===== config.mk =====
export PLATFORM = ihp-sg13g2
export DESIGN_NAME = hqc_decap_stream_io_flat
export DESIGN_NICKNAME = d
export VERILOG_FILES = /design/src/rtl/hqc_decap_stream_io_if.sv /design/src/rtl/hqc_decap_stream_io.sv /design/src/flat_wrapper.sv
export SDC_FILE = /design/constraint.sdc
export NUM_CORES = 1
export LEC_CHECK = 0
export BUFFER_PORTS_ARGS = -buffer_cell sg13g2_buf_1
export CORE_MARGIN = 18
export CORE_UTILIZATION = 58
export CTS_CLUSTER_DIAMETER = 50
export CTS_CLUSTER_SIZE = 6
export DETAILED_ROUTE_END_ITERATION = 10
export GPL_ROUTABILITY_DRIVEN = 0
export PLACE_DENSITY = 0.82
export SYNTH_ARGS = -nofsm -noshare
export SYNTH_HDL_FRONTEND = slang
export SYNTH_SLANG_ARGS = --single-unit

===== constraint.sdc =====
create_clock -name clk -period 1.65 [get_ports clk]
set_input_delay 0.33 -clock clk [delete_from_list [all_inputs] [get_ports clk]]
set_output_delay 0.33 -clock clk [all_outputs]
set_load 0.005 [all_outputs]

===== src/rtl/hqc_decap_stream_io_if.sv =====
// Stream and core-port bundle for the HQC decap host wrapper. The master modport is the wrapper's
// view; the slave modport is the host/core side.
interface hqc_decap_stream_io_if #(
  parameter int RAMWIDTH     = 128,
  parameter int LOG_RAMDEPTH = 8
);
  logic [31:0]             s_tdata;
  logic                    s_tvalid;
  logic                    s_tready;
  logic [31:0]             m_tdata;
  logic                    m_tvalid;
  logic                    m_tready;
  logic                    m_tlast;
  logic                    decap_start;
  logic                    decap_done;
  logic [1:0]              decap_in_type;
  logic [RAMWIDTH-1:0]     decap_in;
  logic [LOG_RAMDEPTH-1:0] decap_in_addr;
  logic                    decap_in_wen;
  logic                    decap_out_en;
  logic [LOG_RAMDEPTH-1:0] decap_out_addr;
  logic [31:0]             decap_out;

  modport master (
    input  s_tdata, s_tvalid, m_tready, decap_done, decap_out,
    output s_tready, m_tdata, m_tvalid, m_tlast, decap_start, decap_in_type,
           decap_in, decap_in_addr, decap_in_wen, decap_out_en, decap_out_addr
  );

  modport slave (
    output s_tdata, s_tvalid, m_tready, decap_done, decap_out,
    input  s_tready, m_tdata, m_tvalid, m_tlast, decap_start, decap_in_type,
           decap_in, decap_in_addr, decap_in_wen, decap_out_en, decap_out_addr
  );
endinterface


===== src/rtl/hqc_decap_stream_io.sv =====
// Loads u/v/d from a 32-bit stream into the HQC decap core, starts it, times it, and streams the
// shared secret out. Load writes land 1 cycle after the last sub-word; readout is 2 cycles/word and holds on m_tready=0.
module hqc_decap_stream_io #(
  parameter        parameter_set = "hqc128",
  parameter int    RAMWIDTH      = 128,
  parameter int    RAMDEPTH      = (((parameter_set == "hqc256") ? 57637 :
                                     (parameter_set == "hqc192") ? 35851 : 17669)
                                    + RAMWIDTH - 1) / RAMWIDTH,
  parameter int    LOG_RAMDEPTH  = $clog2(RAMDEPTH),
  parameter int    V_LINES       = RAMDEPTH - 1,
  parameter int    D_WORDS       = 16,
  parameter int    SS_WORDS      = 16,
  parameter bit    BYTE_SWAP     = 1'b1
) (
  input  logic                  clk,
  input  logic                  rst,
  hqc_decap_stream_io_if.master io,
  output logic                  busy,
  output logic [31:0]           cycle_count
);

  localparam int SUBW = RAMWIDTH / 32;
  localparam int SW   = $clog2(SUBW);

  localparam logic [2:0] IDLE     = 3'd0;
  localparam logic [2:0] LOAD_U   = 3'd1;
  localparam logic [2:0] LOAD_V   = 3'd2;
  localparam logic [2:0] LOAD_D   = 3'd3;
  localparam logic [2:0] START    = 3'd4;
  localparam logic [2:0] WAIT     = 3'd5;
  localparam logic [2:0] RD_ISSUE = 3'd6;
  localparam logic [2:0] RD_HOLD  = 3'd7;

  logic [2:0]              state;
  logic [SW-1:0]           sub;
  logic [15:0]             line_cnt;
  logic [RAMWIDTH-1:0]     line_buf;
  logic [RAMWIDTH-1:0]     line_nxt;
  logic [7:0]              k;
  logic [31:0]             lat_cnt;
  logic                    fresh;
  logic [31:0]             hold_dat;
  logic [31:0]             swap_dat;
  logic [RAMWIDTH-1:0]     in_dat;
  logic [LOG_RAMDEPTH-1:0] in_addr;
  logic [1:0]              in_type;
  logic                    in_wen;
  logic                    s_rdy;
  logic                    accept;
  logic                    last_sub;
  logic                    last_line;
  int                      line_lim;

  always_comb begin
    s_rdy = (state == LOAD_U) || (state == LOAD_V) ||
            ((state == LOAD_D) && (line_cnt != 16'(D_WORDS)));
    accept    = s_rdy && io.s_tvalid;
    last_sub  = (sub == SW'(SUBW - 1));
    line_lim  = (state == LOAD_U) ? RAMDEPTH : V_LINES;
    last_line = (line_cnt == 16'(line_lim - 1));
    line_nxt  = line_buf;
    line_nxt[32*sub +: 32] = io.s_tdata;
  end

  assign swap_dat = BYTE_SWAP ? {io.decap_out[7:0], io.decap_out[15:8],
                                 io.decap_out[23:16], io.decap_out[31:24]}
                              : io.decap_out;

  always_ff @(posedge clk) begin
    if (!rst) begin
      state       <= IDLE;
      sub         <= '0;
      line_cnt    <= '0;
      line_buf    <= '0;
      k           <= '0;
      lat_cnt     <= '0;
      cycle_count <= '0;
      fresh       <= 1'b0;
      hold_dat    <= '0;
      in_dat      <= '0;
      in_addr     <= '0;
      in_type     <= 2'd2;
      in_wen      <= 1'b0;
    end else begin
      in_wen <= 1'b0;
      case (state)
        IDLE: begin
          if (io.s_tvalid) begin
            state    <= LOAD_U;
            line_cnt <= '0;
            sub      <= '0;
          end
        end
        LOAD_U, LOAD_V: begin
          if (accept) begin
            line_buf <= line_nxt;
            sub      <= last_sub ? '0 : sub + SW'(1);
            if (last_sub) begin
              in_wen  <= 1'b1;
              in_dat  <= line_nxt;
              in_addr <= LOG_RAMDEPTH'(line_cnt);
              in_type <= (state == LOAD_U) ? 2'd2 : 2'd3;
              if (last_line) begin
                line_cnt <= '0;
                state    <= (state == LOAD_U) ? LOAD_V : LOAD_D;
              end else begin
                line_cnt <= line_cnt + 16'd1;
              end
            end
          end
        end
        LOAD_D: begin
          if (accept) begin
            in_wen   <= 1'b1;
            in_dat   <= {{(RAMWIDTH-32){1'b0}}, io.s_tdata};
            in_addr  <= LOG_RAMDEPTH'(line_cnt);
            in_type  <= 2'd1;
            line_cnt <= line_cnt + 16'd1;
          end else if (line_cnt == 16'(D_WORDS)) begin
            // last d write is on the bus this cycle; start the core after it
            state <= START;
          end
        end
        START: begin
          lat_cnt <= 32'd1;
          state   <= WAIT;
        end
        WAIT: begin
          if (io.decap_done) begin
            cycle_count <= lat_cnt;
            k           <= '0;
            state       <= RD_ISSUE;
          end else if (lat_cnt != '1) begin
            lat_cnt <= lat_cnt + 32'd1;
          end
        end
        RD_ISSUE: begin
          fresh <= 1'b1;
          state <= RD_HOLD;
        end
        RD_HOLD: begin
          fresh <= 1'b0;
          if (fresh) hold_dat <= swap_dat;
          if (io.m_tready) begin
            if (k == 8'(SS_WORDS - 1)) begin
              state <= IDLE;
            end else begin
              k     <= k + 8'd1;
              state <= RD_ISSUE;
            end
          end
        end
        default: state <= IDLE;
      endcase
    end
  end

  // read data is passed straight through on its arrival cycle, then held from the register
  assign io.m_tdata       = fresh ? swap_dat : hold_dat;
  assign io.m_tvalid      = (state == RD_HOLD);
  assign io.m_tlast       = (state == RD_HOLD) && (k == 8'(SS_WORDS - 1));
  assign io.s_tready      = s_rdy;
  assign io.decap_start   = (state == START);
  assign io.decap_out_en  = (state == RD_ISSUE);
  assign io.decap_out_addr = (state == RD_ISSUE) ? LOG_RAMDEPTH'(k) : '0;
  assign io.decap_in      = in_dat;
  assign io.decap_in_addr = in_addr;
  assign io.decap_in_type = in_type;
  assign io.decap_in_wen  = in_wen;
  assign busy             = (state != IDLE);

endmodule

===== src/flat_wrapper.sv =====
// flat-port wrapper written by rule: the top's interface ports become plain ports
module hqc_decap_stream_io_flat 
#(
  parameter        parameter_set = "      ",
  parameter int    RAMWIDTH      = 128,
  parameter int    RAMDEPTH      = (((parameter_set == "      ") ? 57637 :
                                     (parameter_set == "      ") ? 35851 : 17669)
                                    + RAMWIDTH - 1) / RAMWIDTH,
  parameter int    LOG_RAMDEPTH  = $clog2(RAMDEPTH),
  parameter int    V_LINES       = RAMDEPTH - 1,
  parameter int    D_WORDS       = 16,
  parameter int    SS_WORDS      = 16,
  parameter bit    BYTE_SWAP     = 1'b1
)
  (clk, rst, busy, cycle_count, io_s_tdata, io_s_tvalid, io_m_tready, io_decap_done, io_decap_out, io_s_tready, io_m_tdata, io_m_tvalid, io_m_tlast, io_decap_start, io_decap_in_type, io_decap_in, io_decap_in_addr, io_decap_in_wen, io_decap_out_en, io_decap_out_addr);
  hqc_decap_stream_io_if #(.RAMWIDTH(RAMWIDTH), .LOG_RAMDEPTH(LOG_RAMDEPTH)) io_i ();
  input  logic clk;
  input  logic rst;
  output logic busy;
  output logic [31:0] cycle_count;
  input wire logic [$bits(io_i.s_tdata)-1:0] io_s_tdata;
  input wire logic [$bits(io_i.s_tvalid)-1:0] io_s_tvalid;
  input wire logic [$bits(io_i.m_tready)-1:0] io_m_tready;
  input wire logic [$bits(io_i.decap_done)-1:0] io_decap_done;
  input wire logic [$bits(io_i.decap_out)-1:0] io_decap_out;
  output wire logic [$bits(io_i.s_tready)-1:0] io_s_tready;
  output wire logic [$bits(io_i.m_tdata)-1:0] io_m_tdata;
  output wire logic [$bits(io_i.m_tvalid)-1:0] io_m_tvalid;
  output wire logic [$bits(io_i.m_tlast)-1:0] io_m_tlast;
  output wire logic [$bits(io_i.decap_start)-1:0] io_decap_start;
  output wire logic [$bits(io_i.decap_in_type)-1:0] io_decap_in_type;
  output wire logic [$bits(io_i.decap_in)-1:0] io_decap_in;
  output wire logic [$bits(io_i.decap_in_addr)-1:0] io_decap_in_addr;
  output wire logic [$bits(io_i.decap_in_wen)-1:0] io_decap_in_wen;
  output wire logic [$bits(io_i.decap_out_en)-1:0] io_decap_out_en;
  output wire logic [$bits(io_i.decap_out_addr)-1:0] io_decap_out_addr;
  assign io_i.s_tdata = io_s_tdata;
  assign io_i.s_tvalid = io_s_tvalid;
  assign io_i.m_tready = io_m_tready;
  assign io_i.decap_done = io_decap_done;
  assign io_i.decap_out = io_decap_out;
  assign io_s_tready = io_i.s_tready;
  assign io_m_tdata = io_i.m_tdata;
  assign io_m_tvalid = io_i.m_tvalid;
  assign io_m_tlast = io_i.m_tlast;
  assign io_decap_start = io_i.decap_start;
  assign io_decap_in_type = io_i.decap_in_type;
  assign io_decap_in = io_i.decap_in;
  assign io_decap_in_addr = io_i.decap_in_addr;
  assign io_decap_in_wen = io_i.decap_in_wen;
  assign io_decap_out_en = io_i.decap_out_en;
  assign io_decap_out_addr = io_i.decap_out_addr;
  hqc_decap_stream_io #(.parameter_set(parameter_set), .RAMWIDTH(RAMWIDTH), .RAMDEPTH(RAMDEPTH), .LOG_RAMDEPTH(LOG_RAMDEPTH), .V_LINES(V_LINES), .D_WORDS(D_WORDS), .SS_WORDS(SS_WORDS), .BYTE_SWAP(BYTE_SWAP)) u_core (.clk(clk), .rst(rst), .io(io_i), .busy(busy), .cycle_count(cycle_count));
endmodule

===== ihp-sg13g2_excerpts/config.mk =====
# Some lines of ihp-sg13g2/config.mk
# A value set with ?= is a default, which the design's own settings replace.
export DONT_USE_CELLS += \
sg13g2_lgcp_1 \
sg13g2_sighold \
sg13g2_slgcp_1 \
sg13g2_dfrbp_2
export MIN_ROUTING_LAYER    ?= Metal2
export MAX_ROUTING_LAYER    ?= Metal5

===== ihp-sg13g2_excerpts/tech.lef =====
# Some lines of ihp-sg13g2/lef/sg13g2_tech.lef
LAYER Metal2
  TYPE ROUTING ;
  DIRECTION VERTICAL ;
  PITCH 0.48 ;
  WIDTH 0.20 ;
END Metal2
LAYER Metal3
  TYPE ROUTING ;
  DIRECTION HORIZONTAL ;
  PITCH 0.42 ;
  WIDTH 0.20 ;
END Metal3
LAYER Metal4
  TYPE ROUTING ;
  DIRECTION VERTICAL ;
  PITCH 0.48 ;
  WIDTH 0.20 ;
END Metal4
LAYER Metal5
  TYPE ROUTING ;
  DIRECTION HORIZONTAL ;
  PITCH 0.42 ;
  WIDTH 0.20 ;
END Metal5
# Some lines of ihp-sg13g2/lef/sg13g2_stdcell.lef
SITE CoreSite
  CLASS CORE ;
  SIZE 0.48 BY 3.78 ;
END CoreSite

===== ihp-sg13g2_excerpts/setRC.tcl =====
# Some lines of ihp-sg13g2/setRC.tcl
# kohm/um and pF/um, for estimates until the routed wires are extracted.
set_layer_rc -layer Metal2 -resistance 2.53519E-03 -capacitance 1.69121E-04
set_layer_rc -layer Metal3 -resistance 1.54329E-03 -capacitance 1.82832E-04
set_layer_rc -layer Metal4 -resistance 6.31424E-04 -capacitance 1.66454E-04
set_layer_rc -layer Metal5 -resistance 6.84051E-04 -capacitance 8.57431E-05
set_wire_rc -signal -resistance 2.07259E-03 -capacitance 1.73072E-04
set_wire_rc -clock -resistance 2.48603E-03 -capacitance 1.44812E-04

===== ihp-sg13g2_excerpts/cells.lib =====
/* Excerpt of the cell library that the flow read, with its values unchanged. Cells: for some kinds
   of gate, the type with the most total area after synthesis (run 1). Some cells of the worst setup
   path after layout (run 1) are included. Delay tables are given for some arcs of that path, cut to
   the rows and columns near its slews and loads. The other tables are samples, cut to their first
   index points. Everything else is left out. */
/* ihp-sg13g2/lib/sg13g2_stdcell_typ_1p20V_25C.lib */
library (sg13g2_stdcell_typ_1p20V_25C) {
  delay_model : table_lookup;
  capacitive_load_unit (1,pf);
  leakage_power_unit : "1pW";
  time_unit : "1ns";
  voltage_unit : "1V";
  input_threshold_pct_fall : 50;
  input_threshold_pct_rise : 50;
  nom_temperature : 25;
  nom_voltage : 1.2;
  output_threshold_pct_fall : 50;
  output_threshold_pct_rise : 50;
  slew_lower_threshold_pct_fall : 20;
  slew_lower_threshold_pct_rise : 20;
  slew_upper_threshold_pct_fall : 80;
  slew_upper_threshold_pct_rise : 80;
  operating_conditions (sg13g2_stdcell_typ_1p20V_25C) {
    process : 1;
    temperature : 25;
    voltage : 1.2;
  }
  power_lut_template (POWER_7x7ds1) {
    variable_1 : input_transition_time;
    variable_2 : total_output_net_capacitance;
  }
  lu_table_template (TIMING_DELAY_7x7ds1) {
    variable_1 : input_net_transition;
    variable_2 : total_output_net_capacitance;
  }
  power_lut_template (passive_POWER_7x1ds1) {
    variable_1 : input_transition_time;
  }
  cell (sg13g2_a21oi_1) {
    area : 9.072;
    cell_leakage_power : 114.477;
    pin (Y) {
      direction : "output";
      function : "!((A1*A2)+B1)";
    }
    pin (A1) {
      direction : "input";
      capacitance : 0.00301392;
      rise_capacitance : 0.00298592;
      fall_capacitance : 0.00304192;
    }
    pin (A2) {
      direction : "input";
      capacitance : 0.00304949;
      rise_capacitance : 0.00309582;
      fall_capacitance : 0.00300316;
    }
    pin (B1) {
      direction : "input";
      capacitance : 0.00287829;
      rise_capacitance : 0.0029488;
      fall_capacitance : 0.00280779;
    }
  }
  cell (sg13g2_buf_2) {
    area : 9.072;
    pin (X) {
      direction : "output";
      function : "A";
      timing () {
        related_pin : "A";
        timing_sense : positive_unate;
        timing_type : combinational;
        cell_fall (TIMING_DELAY_7x7ds1) {
          index_1 ("0.0186, 0.0966, 0.174");
          index_2 ("0.001, 0.0468");
          values ( \
            "0.0610477, 0.122568", \
            "0.0973287, 0.160149", \
            "0.121182, 0.185907" \
          );
        }
      }
    }
    pin (A) {
      direction : "input";
      capacitance : 0.00261926;
      rise_capacitance : 0.002663;
      fall_capacitance : 0.00257552;
    }
  }
  cell (sg13g2_dfrbpq_1) {
    area : 48.9888;
    cell_leakage_power : 510.516;
    pin (Q) {
      direction : "output";
      function : "IQ";
    }
    pin (CLK) {
      direction : "input";
      capacitance : 0.00276968;
      rise_capacitance : 0.00296935;
      fall_capacitance : 0.00253673;
      internal_power () {
        rise_power (passive_POWER_7x1ds1) {
          index_1 ("0.0186, 0.0966");
          values ( \
            "0.0110468, 0.0106605" \
          );
        }
      }
    }
    pin (D) {
      direction : "input";
      capacitance : 0.00141962;
      rise_capacitance : 0.00140953;
      fall_capacitance : 0.00142972;
    }
    pin (RESET_B) {
      direction : "input";
      capacitance : 0.00508666;
      rise_capacitance : 0.00509659;
      fall_capacitance : 0.00507838;
    }
    ff (IQ,IQN) {
      clear : "RESET_B'";
      clocked_on : "CLK";
      next_state : "D";
    }
  }
  cell (sg13g2_dfrbpq_2) {
    area : 50.8032;
    pin (Q) {
      direction : "output";
      function : "IQ";
      timing () {
        related_pin : "CLK";
        timing_sense : non_unate;
        timing_type : rising_edge;
        cell_fall (TIMING_DELAY_7x7ds1) {
          index_1 ("0.0186, 0.0966");
          index_2 ("0.001, 0.0468");
          values ( \
            "0.166796, 0.229169", \
            "0.204373, 0.266674" \
          );
        }
      }
    }
    pin (CLK) {
      direction : "input";
      capacitance : 0.00277906;
      rise_capacitance : 0.00297907;
      fall_capacitance : 0.00254571;
    }
    pin (D) {
      direction : "input";
      capacitance : 0.00142328;
      rise_capacitance : 0.00141333;
      fall_capacitance : 0.00143324;
    }
    pin (RESET_B) {
      direction : "input";
      capacitance : 0.00513072;
      rise_capacitance : 0.00514108;
      fall_capacitance : 0.00512209;
    }
    ff (IQ,IQN) {
      clear : "RESET_B'";
      clocked_on : "CLK";
      next_state : "D";
    }
  }
  cell (sg13g2_mux2_1) {
    area : 18.144;
    cell_leakage_power : 246.339;
    pin (X) {
      direction : "output";
      function : "(!S*A0)+(S*A1)";
      internal_power () {
        related_pin : "S";
        rise_power (POWER_7x7ds1) {
          index_1 ("0.0186, 0.0966, 0.174");
          index_2 ("0.001, 0.0234");
          values ( \
            "0.00907677, 0.00945737", \
            "0.00898543, 0.00934673", \
            "0.00895423, 0.00924473" \
          );
        }
      }
    }
    pin (A0) {
      direction : "input";
      capacitance : 0.00278055;
      rise_capacitance : 0.00282301;
      fall_capacitance : 0.00273808;
    }
    pin (A1) {
      direction : "input";
      capacitance : 0.00288461;
      rise_capacitance : 0.0029269;
      fall_capacitance : 0.00284232;
    }
    pin (S) {
      direction : "input";
      capacitance : 0.00505031;
      rise_capacitance : 0.00509659;
      fall_capacitance : 0.00500403;
    }
  }
  cell (sg13g2_nand2_1) {
    area : 7.2576;
    pin (Y) {
      direction : "output";
      function : "!(A*B)";
      timing () {
        related_pin : "B";
        timing_sense : negative_unate;
        timing_type : combinational;
        cell_fall (TIMING_DELAY_7x7ds1) {
          index_1 ("0.0186, 0.0966, 0.174");
          index_2 ("0.001, 0.0234, 0.039");
          values ( \
            "0.0350609, 0.128175, 0.191859", \
            "0.0596944, 0.16506, 0.229528", \
            "0.0739712, 0.196359, 0.264002" \
          );
        }
      }
    }
    pin (A) {
      direction : "input";
      capacitance : 0.00288593;
      rise_capacitance : 0.00292764;
      fall_capacitance : 0.00284422;
    }
    pin (B) {
      direction : "input";
      capacitance : 0.00297812;
      rise_capacitance : 0.00309603;
      fall_capacitance : 0.0028602;
    }
  }
  cell (sg13g2_nor4_2) {
    area : 21.7728;
    pin (Y) {
      direction : "output";
      function : "!(A+B+C+D)";
      timing () {
        related_pin : "A";
        timing_sense : negative_unate;
        timing_type : combinational;
        cell_rise (TIMING_DELAY_7x7ds1) {
          index_1 ("0.0186, 0.0966");
          index_2 ("0.001, 0.0468");
          values ( \
            "0.111204, 0.386114", \
            "0.13666, 0.41212" \
          );
        }
      }
    }
    pin (A) {
      direction : "input";
      capacitance : 0.00575888;
      rise_capacitance : 0.00569235;
      fall_capacitance : 0.0058254;
    }
    pin (B) {
      direction : "input";
      capacitance : 0.00571716;
      rise_capacitance : 0.00569981;
      fall_capacitance : 0.0057345;
    }
    pin (C) {
      direction : "input";
      capacitance : 0.00567206;
      rise_capacitance : 0.00570015;
      fall_capacitance : 0.00564397;
    }
    pin (D) {
      direction : "input";
      capacitance : 0.00553397;
      rise_capacitance : 0.00571868;
      fall_capacitance : 0.00534926;
    }
  }
  cell (sg13g2_o21ai_1) {
    area : 9.072;
    pin (Y) {
      direction : "output";
      function : "!((A1+A2)*B1)";
      timing () {
        related_pin : "A1";
        timing_sense : negative_unate;
        timing_type : combinational;
        cell_rise (TIMING_DELAY_7x7ds1) {
          index_1 ("0.0186, 0.0966, 0.174");
          index_2 ("0.001, 0.0234, 0.039");
          values ( \
            "0.0668415, 0.223627, 0.330984", \
            "0.0953483, 0.256032, 0.363672", \
            "0.113884, 0.283765, 0.391799" \
          );
        }
      }
    }
    pin (A1) {
      direction : "input";
      capacitance : 0.00337155;
      rise_capacitance : 0.00346418;
      fall_capacitance : 0.00327892;
    }
    pin (A2) {
      direction : "input";
      capacitance : 0.0033406;
      rise_capacitance : 0.00352754;
      fall_capacitance : 0.00315366;
    }
    pin (B1) {
      direction : "input";
      capacitance : 0.00320963;
      rise_capacitance : 0.00329962;
      fall_capacitance : 0.00311964;
    }
  }
}

; After elaboration in Yosys (flattened, before gate mapping)
; Index checks and enable logic that the tools add are counted.
[classes]
multipliers = 0
mux = 50
reduce_logical = 22
shifts = 2
n_eq_ne = 25
div_mod_pow = 0
bitwise_logic = 0
order_cmp = 0
n_addsub = 6
[op_table]
columns = operator, n
row1 = $mux W128, 3
row2 = $pmux W128 S2, 1
row3 = $bwmux W128, 1
row4 = $shift A32 B34 Y128 const A, 1
row5 = $shiftx A32 B34 Y128, 1
row6 = $mux W32, 3
row7 = $mux W16, 5
row8 = $pmux W32 S2, 1
row9 = $pmux W16 S3, 1
row10 = $neg A7 Y34, 1
row11 = $add A32 B1 Y32 const B, 1
row12 = $mux W8, 4
row13 = $ne A32 B32 Y1 const B, 1
row14 = $mux W3, 9
row15 = $mux W9, 3
row16 = $pmux W3 S7, 1
row17 = $pmux W9 S2, 1
row18 = $add A16 B1 Y16 const B, 1
row19 = $eq A16 B16 Y1, 1
row20 = $eq A16 B5 Y1 const B, 1
row21 = $ne A16 B5 Y1 const B, 1
row22 = $pmux W8 S2, 1
row23 = $sub A16 B2 Y16 const B, 1
row24 = $ne A2 B2 Y1 const B, 7
row25 = 23 further kinds, 54
[totals]
mem_bits_rw = 0
latchBits = 0
n_memories = 0
inputBits = 69
wordCells = 118
mem_bits_ro = 0
reg_bits = 394
output_inout_bits = 219

; Logic depth before layout (Yosys ltp)
; Gate-level depths: netlist (run 1).
[logic_depth]
ltp_word = 8
depth_mapped = 12

; Least setup slack after synthesis (run 1)
; Ideal clock, no wire load.
[synth_path]
path_type = reg-to-reg
start = reg u_core.state[1]
end = reg u_core.in_dat[24] (netlist: u_core.io.decap_in[24])
arrival_ns = 1.237
t_required_ns = 1.519
path_slack_ns = 0.282
stages_incl_launch_ff = 13
setup_time_ns = 0.131
path_buffers = 6
synth_period_minus_slack_ns = 1.368
cell_sequence = dfrbpq_1 buf_8 xnor2_1 buf_4 or2_1 buf_1 nand2b_1 a21o_2 buf_8 buf_16 buf_8 nor2_1 nor3_2
[synth_between]
elab_chain_len = 6
[synth_rtl]
columns = element, line_no
row1 = from (decl), hqc_decap_stream_io.sv:34  ; logic [2:0] state;
row2 = from (signal assigned), hqc_decap_stream_io.sv:105  ; state <= (state == LOAD_U) ? LOAD_V : LOAD_D;
row3 = "$eq A3 B1 Y1, or another cell as far along", "hqc_decap_stream_io.sv:55, hqc_decap_stream_io.sv:86"
row4 = $logic_or A1 B1 Y1 or $logic_and A1 B1 Y1 (tied branches), "hqc_decap_stream_io.sv:55, hqc_decap_stream_io.sv:56"
row5 = $logic_or A1 B1 Y1, hqc_decap_stream_io.sv:55  ; s_rdy = (state == LOAD_U) || (state == LOAD_V) ||
row6 = $logic_and A1 B1 Y1, hqc_decap_stream_io.sv:57  ; accept = s_rdy && io.s_tvalid;
row7 = $ne A2 B1 Y1 (no source line), --
row8 = $reduce_and A4 Y1 (no source line), --
row9 = to (signal assigned), hqc_decap_stream_io.sv:100  ; in_dat <= line_nxt;
row10 = to (signal assigned), hqc_decap_stream_io.sv:115  ; in_dat <= {{(RAMWIDTH-32){1'b0}}, io.s_tdata};
row11 = to (decl), hqc_decap_stream_io.sv:44  ; logic [RAMWIDTH-1:0] in_dat;
; Parallel ways exist; a longest one is shown, timed or not.
; A chain may end at the register's enable or synchronous reset.

; Worst setup path in the final report (run 1)
[layout_path]
start = reg u_core.line_cnt[9]
end = out io_s_tready
[layout_between]
elab_chain_len = 3
[layout_rtl]
columns = element, line_no
row1 = from (decl), hqc_decap_stream_io.sv:36  ; logic [15:0] line_cnt;
row2 = from (signal assigned), hqc_decap_stream_io.sv:107  ; line_cnt <= line_cnt + 16'd1;
row3 = from (signal assigned), hqc_decap_stream_io.sv:118  ; line_cnt <= line_cnt + 16'd1;
row4 = $ne A16 B5 Y1, hqc_decap_stream_io.sv:56  ; ((state == LOAD_D) && (line_cnt != 16'(D_WORDS)));
row5 = $logic_and A1 B1 Y1, hqc_decap_stream_io.sv:56
row6 = $logic_or A1 B1 Y1, hqc_decap_stream_io.sv:55
row7 = to (decl), flat_wrapper.sv:26  ; output wire logic [$bits(io_i.s_tready)-1:0] io_s_tready;
; Every way passes these cells.

; The excerpt's cells in the synthesized netlist (run 1)
[synth_cell_usage]
columns = lib_cell, n, area_um2
row1 = dfrbpq_1, 386, 18909.7
row2 = mux2_1, 186, 3374.8
row3 = a21oi_1, 218, 1977.7
row4 = nand2_1, 114, 827.4
row5 = o21ai_1, 85, 771.1
row6 = buf_2, 55, 499.0
row7 = nor4_2, 6, 130.6
row8 = other types (34), 1113, 11243.5
row9 = total, 2163, 37733.7

; Worst setup path after layout (run 1), arc by arc
; Extracted parasitics: loads include the wires, and delays are computed at the effective capacitance, not at the whole load.
[layout_path_start]
path_type = reg-to-output
launch_clock_arrival_ns = 0.3983
[layout_arcs]
columns = lib_cell, pins, edge_in_out, input_wire_delay_ns, in_slew_ns, fanout, output_load_pF, arc_delay_ns, t_out_ns
row1 = dfrbpq_2, CLK -> Q, rise -> fall, 0.0000, 0.0214, 5, 0.0221, 0.1966, 0.5950
row2 = nor4_2, A -> Y, fall -> rise, 0.0004, 0.0464, 2, 0.0091, 0.1689, 0.7642
row3 = nand3_1, A -> Y, rise -> fall, 0.0001, 0.1367, 2, 0.0108, 0.1470, 0.9113
row4 = o21ai_1, A1 -> Y, fall -> rise, 0.0002, 0.1241, 3, 0.0101, 0.1683, 1.0797
row5 = buf_1, A -> X, rise -> rise, 0.0000, 0.1455, 2, 0.0086, 0.1187, 1.1985
row6 = nand2_1, B -> Y, rise -> fall, 0.0001, 0.0472, 1, 0.0042, 0.0581, 1.2567
row7 = buf_2, A -> X, fall -> fall, 0.0000, 0.0417, 1, 0.0242, 0.1028, 1.3595
[layout_path_end]
arrival_ns = 1.3604
t_required_ns = 1.3200
path_slack_ns = -0.0404

==> results.yml, run 1 <==
global_routing:
  initial_antenna_violation_count: 0
  metal2_usage_pct: 32.3
  grtUsagemetal4_pct: 0.477
  globalRouteOverflowTotal: 0
  global_route.peak_usage_layer: "Metal2"
  metal3_usage_pct: 16.6
  grt_start_max_net_pins: 17
  overall_track_demand_over_capacity_in_global_routing_pct: 11.9
  grt_pass1_wl_um: 121000
  grt_pass1_vias: 17300
detailed_routing:
  wire_per_inst_um: 26.4
  routed-wl-metal4_um: 3670
  pre_repair_dr_iteration_count: 5
  drt_drc_violations_left: 0
  drtIter0Drc: 1073
  viasPerCell: 5.78
  wl_metal2_um: 44800
  finalWirelength_um: 79500
  vias: 17500
  metal3_wirelength_um: 31000
  drtAntennaViolNets: 0
clock_network:
  clkLatencyLatePin_ps: 400
  clockBufferDepth: 3
  tritoncts_clock_tree: "done"
  clock_h_tree_levels: 4
  cts_inserted_buffers: 87
  cts.reportedPaths.clkPinSlew_ps: 20
  cts-root-buf: "sg13g2_buf_8"
  cts.sink_count: 386
sta:
  final.min_clock_period_ps: 1690
  setup_viol_count_final: 1
  maxSlewHeadroom_pct: 75.5
  timing_hold_violations_final: 0
  finalMaxSlewViolations: 0
  rsz0062_at_grt: "yes"
  worst-slew-pin-transition_ps: 615
  drv_fanout: 1
  post-route-period-util_pct: 102
  postLayoutSetupSlackWorst_ps: -40.4
  final.hold.worst_slack_ps: 229
  finalClockSkew_ps: 8.42
  achievable-frequency_mhz: 592
yosys:
  area_share_of_the_largest_cell_type_after_synthesis_pct: 50.1
  syn_avg_cell_area_um2: 17.4
  netlist-cell-type-count: 41
  synth_cells: 2163
  yosysSeqAreaShare_pct: 50.1
  synth.largest_area_cell: "sg13g2_dfrbpq_1"
  synthTopCellsByArea: "sg13g2_dfrbpq_1 (50%), sg13g2_mux2_1 (8.9%), sg13g2_a21oi_1 (5.2%)"
  synth_cell_area_mm2: 0.0377
  count_of_synthesis_stage_warnings_from_yosys: 1
  ys_seq_elements: 386
critical_path:
  reg2reg_from: "u_core.line_cnt[9]"
  r2r_slack_ps: 40
  critPathMaxFanout: 5
  worstReg2RegEnd: "u_core.state[2]"
  critPathKind: "reg -> out"
  required_ps: 1320
  r2r_cell_count: 11
  crit_path_end: "io_s_tready"
  setup.worst_path.start: "u_core.line_cnt[9]"
  crit_path_end_kind: "output pin"
  arrival_ps: 1360
  critical_path.startpoint_type: "register"
power_and_ir_drop:
  power_density_mw_per_mm2: 587
  max-vdd-ir-drop_uv: 12600
  leakage_power_summed_over_all_cells_nw: 1410
placed_design:
  place.port_buffers: 286
  post-dp-hpwl_um: 59300
  place_area_mm2: 0.0420
  placed_cells_incl_taps: 2856
floorplan:
  tapCellCount: 0
  io_pins: 288
  die_area_mm2: 0.0847
  initial_utilization_pct: 58.6
  die_w_um: 291
  placementRows: 67
  placeable_core_region_mm2: 0.0644
  die-height_um: 291
layout:
  fraction_of_final_layout_cells_with_drive_strength_greater_than_1_pct: 14.4
  final_cell_count_no_fill: 3017
  final_design_area_no_fill_mm2: 0.0476
  number_of_antenna_cells_inserted: 0
  syn_to_final_growth_pct: 26.2
  final.fill_count: 2671
  layout.nets: 3059
run_status:
  run_status: "finished, violations left"
  violations_in_the_final_reports: "max-fanout violations, negative setup slack"
hold_path:
  hold_class: "in -> reg"
flow_run:
  drv_cap: 0
cell usage after synthesis:
cell,count
sg13g2_nor2_2,8
sg13g2_xor2_1,6
sg13g2_nand3b_1,8
sg13g2_or2_2,1
sg13g2_a221oi_1,5
sg13g2_nor3_1,56
sg13g2_or4_1,1
sg13g2_mux2_2,1
sg13g2_nor4_1,7
sg13g2_tielo,1
sg13g2_nand3_1,112
sg13g2_a21o_1,3
sg13g2_buf_4,35
sg13g2_buf_1,154
sg13g2_dfrbpq_1,386
sg13g2_and3_1,7
sg13g2_nor4_2,6
sg13g2_nand2b_1,49
sg13g2_or2_1,6
sg13g2_and2_1,68
sg13g2_xnor2_1,5
sg13g2_or4_2,2
sg13g2_buf_8,20
sg13g2_and4_1,4
sg13g2_a21oi_1,218
sg13g2_nor2b_1,69
sg13g2_a21o_2,1
sg13g2_inv_1,26
sg13g2_dlygate4sd2_1,1
sg13g2_nand2_1,114
sg13g2_a21oi_2,66
sg13g2_nor3_2,24
sg13g2_nand4_1,19
sg13g2_mux2_1,186
sg13g2_o21ai_1,85
sg13g2_tiehi,1
sg13g2_buf_16,14
sg13g2_nand2_2,80
sg13g2_nor2_1,243
sg13g2_buf_2,55
sg13g2_a22oi_1,10
routing by layer:
metal / up-vias / share of wire, %
Metal5: - / 0.054
Metal4: 4 / 4.6
Metal3: 579 / 39
Metal2: 8026 / 56
Metal1: 8843 / -
cell type report:
type / instances / area (um2) / share of cell area [%]
Clock inverter: 17 / 112 / 0.236
Timing Repair Buffer: 632 / 5660 / 11.9
Inverter: 26 / 145 / 0.305
Clock buffer: 99 / 4430 / 9.29
Multi-Input combinational cell: 1470 / 15500 / 32.6
Sequential cell: 386 / 18900 / 39.7
Tie cell: 387 / 2810 / 5.90
power by group:
group	internal, W	switching (W)
clock	0.00860	0.00347
sequential	0.0130	0.000110
combinational	0.00120	0.00153
layout by cell type, fill, tap and decap left out, drive strengths merged, types with 10 or more instances in the layout:
master	synthesis	routed
dfrbpq	386	386
nand3	112	112
o21ai	85	85
nor3	80	80
inv	26	43
nor4	13	13
and2	68	68
nand2b	49	49
nand2	194	194
buf	278	731
a21oi	284	284
a22oi	10	10
nor2b	69	69
nor2	251	251
tiehi	1	386
mux2	187	187
nand4	19	19
worst min path at each step:
stage	start	to	slack (ps)	cells after the start
5_1_grt	io_s_tdata[24]	u_core.io.decap_in[120]	180	3
6_report	io_decap_out[28]	u_core.hold_dat[4]	230	4
3_3_place_gp	u_core.io.decap_in[116]	u_core.io.decap_in[116]	280	2
2_1_floorplan	u_core.io.decap_in[100]	u_core.io.decap_in[100]	280	2
4_1_cts	io_decap_out[28]	u_core.hold_dat[4]	180	4
3_5_place_dp	u_core.io.decap_in[118]	u_core.io.decap_in[118]	280	2
metrics by stage:
stage	util (%)	worst slack, ps	power (W)	TNS, ps
after detailed placement	65.2	-30.1	0.0157	-122
after global placement	65.2	134	0.0156	0
final	73.9	-40.4	0.0279	-40.4
after floorplan	-	282	0.0151	0
after CTS	72.6	-47.2	0.0278	-137
after global routing	73.9	-147	0.0286	-578
state kept, by name, summed over array words and instances (netlist names):
| signal | count |
|---|---|
| u_core.io.decap_in_addr | 9 |
| u_core.io.decap_in_type | 2 |
| u_core.line_cnt | 16 |
| u_core.state | 3 |
| u_core.fresh | 1 |
| u_core.line_buf | 120 |
| u_core.io.decap_in | 128 |
| u_core.io.decap_in_wen | 1 |
| u_core.cycle_count | 32 |
| u_core.hold_dat | 32 |
| u_core.k | 8 |
| u_core.lat_cnt | 32 |
| u_core.sub | 2 |
critical path, cell delays in order, from the launching register on:
cell and delay, ps:
sg13g2_dfrbpq_2 200, sg13g2_nor4_2 170, sg13g2_nand3_1 150, sg13g2_o21ai_1 170, sg13g2_buf_1 120, sg13g2_nand2_1 60, sg13g2_buf_2 100
cell families (layout without fill, tap and decap cells):
kind of cell	count (synthesis)	in the layout	synth area share [%]
DFF	386	386	50.1
buffers and inverters	305	774	8.98
muxes	187	187	9.00
and+or+nand+nor	884	884	21.0
AOI/OAI and AO/OA	388	388	10.4
other	2	387	0.0385
xor gates and xnor gates	11	11	0.423
timing repair:
action,in CTS,in global routing
setup endpoints to repair,34,210
resized for setup,33,93
hold buffers,0,0
pin swaps,6,17
setup buffers,19,30
Note: power is estimated with default switching activity, not from simulation.
==> inputs of run 2 (changes only) <==
Settings changed: CORE_ASPECT_RATIO set to 1.5.
==> run 2 against run 1 <==
Net effect:
- the run ends with max-fanout violations unresolved
- sequential share of layout area rose by 0.64 points
- design area fell by 1.6%
- clock power barely moved
- register-to-register slack improved by 20 ps
==> results.yml, run 2 (synthesis results as in run 1) <==
run_status:
  run_status: "finished, violations left"
  violations_in_the_final_reports: "max-fanout violations"
global_routing:
  grt_start_max_net_pins: 17
  grt_pass1_wl_um: 124000
  initial_antenna_violation_count: 0
  overall_track_demand_over_capacity_in_global_routing_pct: 12.3
  globalRouteOverflowTotal: 0
  grt_pass1_vias: 17400
clock_network:
  cts-root-buf: "sg13g2_buf_16"
  tritoncts_clock_tree: "done"
  clock_h_tree_levels: 4
  holdBufCountCts: 0
  cts.reportedPaths.clkPinSlew_ps: 20
  cts_inserted_buffers: 85
  clockBufferDepth: 3
  cts.sink_count: 386
  clkLatencyLatePin_ps: 340
critical_path:
  cp_common_cell: "sg13g2_buf_2"
  worst-path-buf-inv: 2
  reg2reg_from: "u_core.line_cnt[1]"
  timing.critical_path.slowest_stage_cell: "sg13g2_dfrbpq_2"
  worst_path_cell_chain: "nor4_2 -> nand3_1 -> o21ai_1 -> buf_2 -> nand2_2 -> buf_2"
  worst_path_dominant_cell_family: "simple AND/OR/NAND/NOR gates"
  critical_path.startpoint_type: "register"
  timing.critical_path.slowest_cell_delay_ps: 180
  worstReg2RegEnd: "u_core.io.decap_in[2]"
  critPathKind: "reg -> out"
  r2r_cell_count: 10
  arrival_ps: 1270
  required_ps: 1320
  r2r_slack_ps: 60
  critPathMaxFanout: 3
  crit_path_end_kind: "output pin"
detailed_routing:
  wire_per_inst_um: 27.1
  drtIter0Drc: 1170
  viasPerCell: 5.86
  finalWirelength_um: 80800
  drt_drc_violations_left: 0
  drtAntennaViolNets: 0
  vias: 17500
  pre_repair_dr_iteration_count: 5
layout:
  largest_register_ffs: 128
  syn_to_final_growth_pct: 24.2
  finish.utilization_pct: 72.7
  layout.cells.most_common_list: "sg13g2_buf_1 (522), sg13g2_tiehi (386), sg13g2_dfrbpq_1 (380)"
  layout_commonest_cell: "sg13g2_buf_1"
  number_of_antenna_cells_inserted: 0
  fraction_of_final_layout_cells_with_drive_strength_greater_than_1_pct: 13.1
  layout.nets: 3035
placed_design:
  place.port_buffers: 286
  post-dp-hpwl_um: 61900
hold_path:
  min_from: "io_s_tdata[31]"
  hold_depth: 3
  hold_class: "in -> reg"
  hold_end: "u_core.io.decap_in[127]"
floorplan:
  die-height_um: 348
  die_area_mm2: 0.0851
  placementRows: 82
  tapCellCount: 0
  io_pins: 288
  placeable_core_region_mm2: 0.0644
  initial_utilization_pct: 58.6
  die_w_um: 244
sta:
  finalMaxSlewViolations: 0
  timing.setup.tns_ps: 0
  final.min_clock_period_ps: 1600
  achievable-frequency_mhz: 624
  post-route-period-util_pct: 97.1
  final.hold.worst_slack_ps: 275
  setup_viol_count_final: 0
  drv_fanout: 1
  worst-slew-pin-transition_ps: 404
  timing_hold_violations_final: 0
  rsz0062_at_grt: "yes"
  finalClockSkew_ps: 30.5
  maxSlewHeadroom_pct: 83.9
flow_run:
  drv_cap: 0
power_and_ir_drop:
  max-vdd-ir-drop_uv: 14500
  power_density_mw_per_mm2: 595
  leakage_power_summed_over_all_cells_nw: 1440
run 2: cell types whose count changed in the layout (fill, tap and decap cells not counted), moves of 5 or more:
cell	before	now
sg13g2_buf_2	34	51
sg13g2_nor2_1	229	243
sg13g2_nor2_2	22	8
sg13g2_buf_8	42	29
sg13g2_buf_1	533	522
sg13g2_buf_4	20	11
sg13g2_a21oi_1	212	218
sg13g2_a21oi_2	72	66
sg13g2_inv_2	7	1
sg13g2_buf_16	102	97
run 2: worst min-delay path: cells and delay by family:
| kind | cells | cell delay (ps) |
|---|---|---|
| compound gates | 1 | 80 |
| buf+inv | 1 | 100 |
| simple gates | 1 | 40 |
run 2: routing by layer:
metal	vias to the layer above	global-route usage [%]	wire length, um
Metal5	-	0	34
Metal4	5	0.504	4390
Metal3	695	17.0	31500
Metal2	8016	33.3	44900
Metal1	8785	-	-
run 2: power breakdown:
| group | internal (W) | switching, W | total, W |
|---|---|---|---|
| clock | 0.00866 | 0.00343 | 0.0121 |
| sequential | 0.0130 | 0.000101 | 0.0131 |
| combinational | 0.00114 | 0.00151 | 0.00265 |
run 2: how the worst max path moves through the flow:
| stage | depth (start not counted) | slack, ps | end | start |
|---|---|---|---|---|
| after floorplan | 12 | 280 | u_core.io.decap_in[24] | u_core.state[1] |
| after global placement | 9 | 130 | u_core.lat_cnt[6] | u_core.lat_cnt[1] |
| after detailed placement | 9 | 30 | u_core.io.decap_in_type[0] | u_core.state[0] |
| after CTS | 6 | 2 | io_s_tready | u_core.line_cnt[8] |
| after global routing | 6 | -60 | io_s_tready | u_core.line_cnt[7] |
| final | 6 | 50 | io_s_tready | u_core.line_cnt[1] |
run 2: what timing repair did:
action                                 4_1_cts  5_1_grt
resized for setup                            4       17
endpoints found under the hold margin        0        0
gates cloned                                 0        0
pin swaps                                    5       11
setup endpoints to repair                   10       34
setup buffers                                3       16
run 2: cell type report:
| type | count | area (um2) |
|---|---|---|
| multi-input cells | 1470 | 15400 |
| flip-flops and latches | 386 | 18900 |
| tie cells | 387 | 2810 |
| clock buffers | 100 | 4470 |
| fillers | 2706 | 17600 |
| inverters | 26 | 143 |
| clock inverters | 7 | 49.0 |
| repair buffers | 610 | 5020 |
run 2: through the flow:
step                instance area (um2)  instances  total power (W)  setup slack, ps
detailed placement                42100       2860           0.0157             33.5
global route                      46800       2986           0.0285            -57.6
CTS                               46700       2970           0.0279             1.78
global placement                  42100       2856           0.0157              131
finish                            46800       2986           0.0279             48.4
floorplan                         40500       2548           0.0151              282
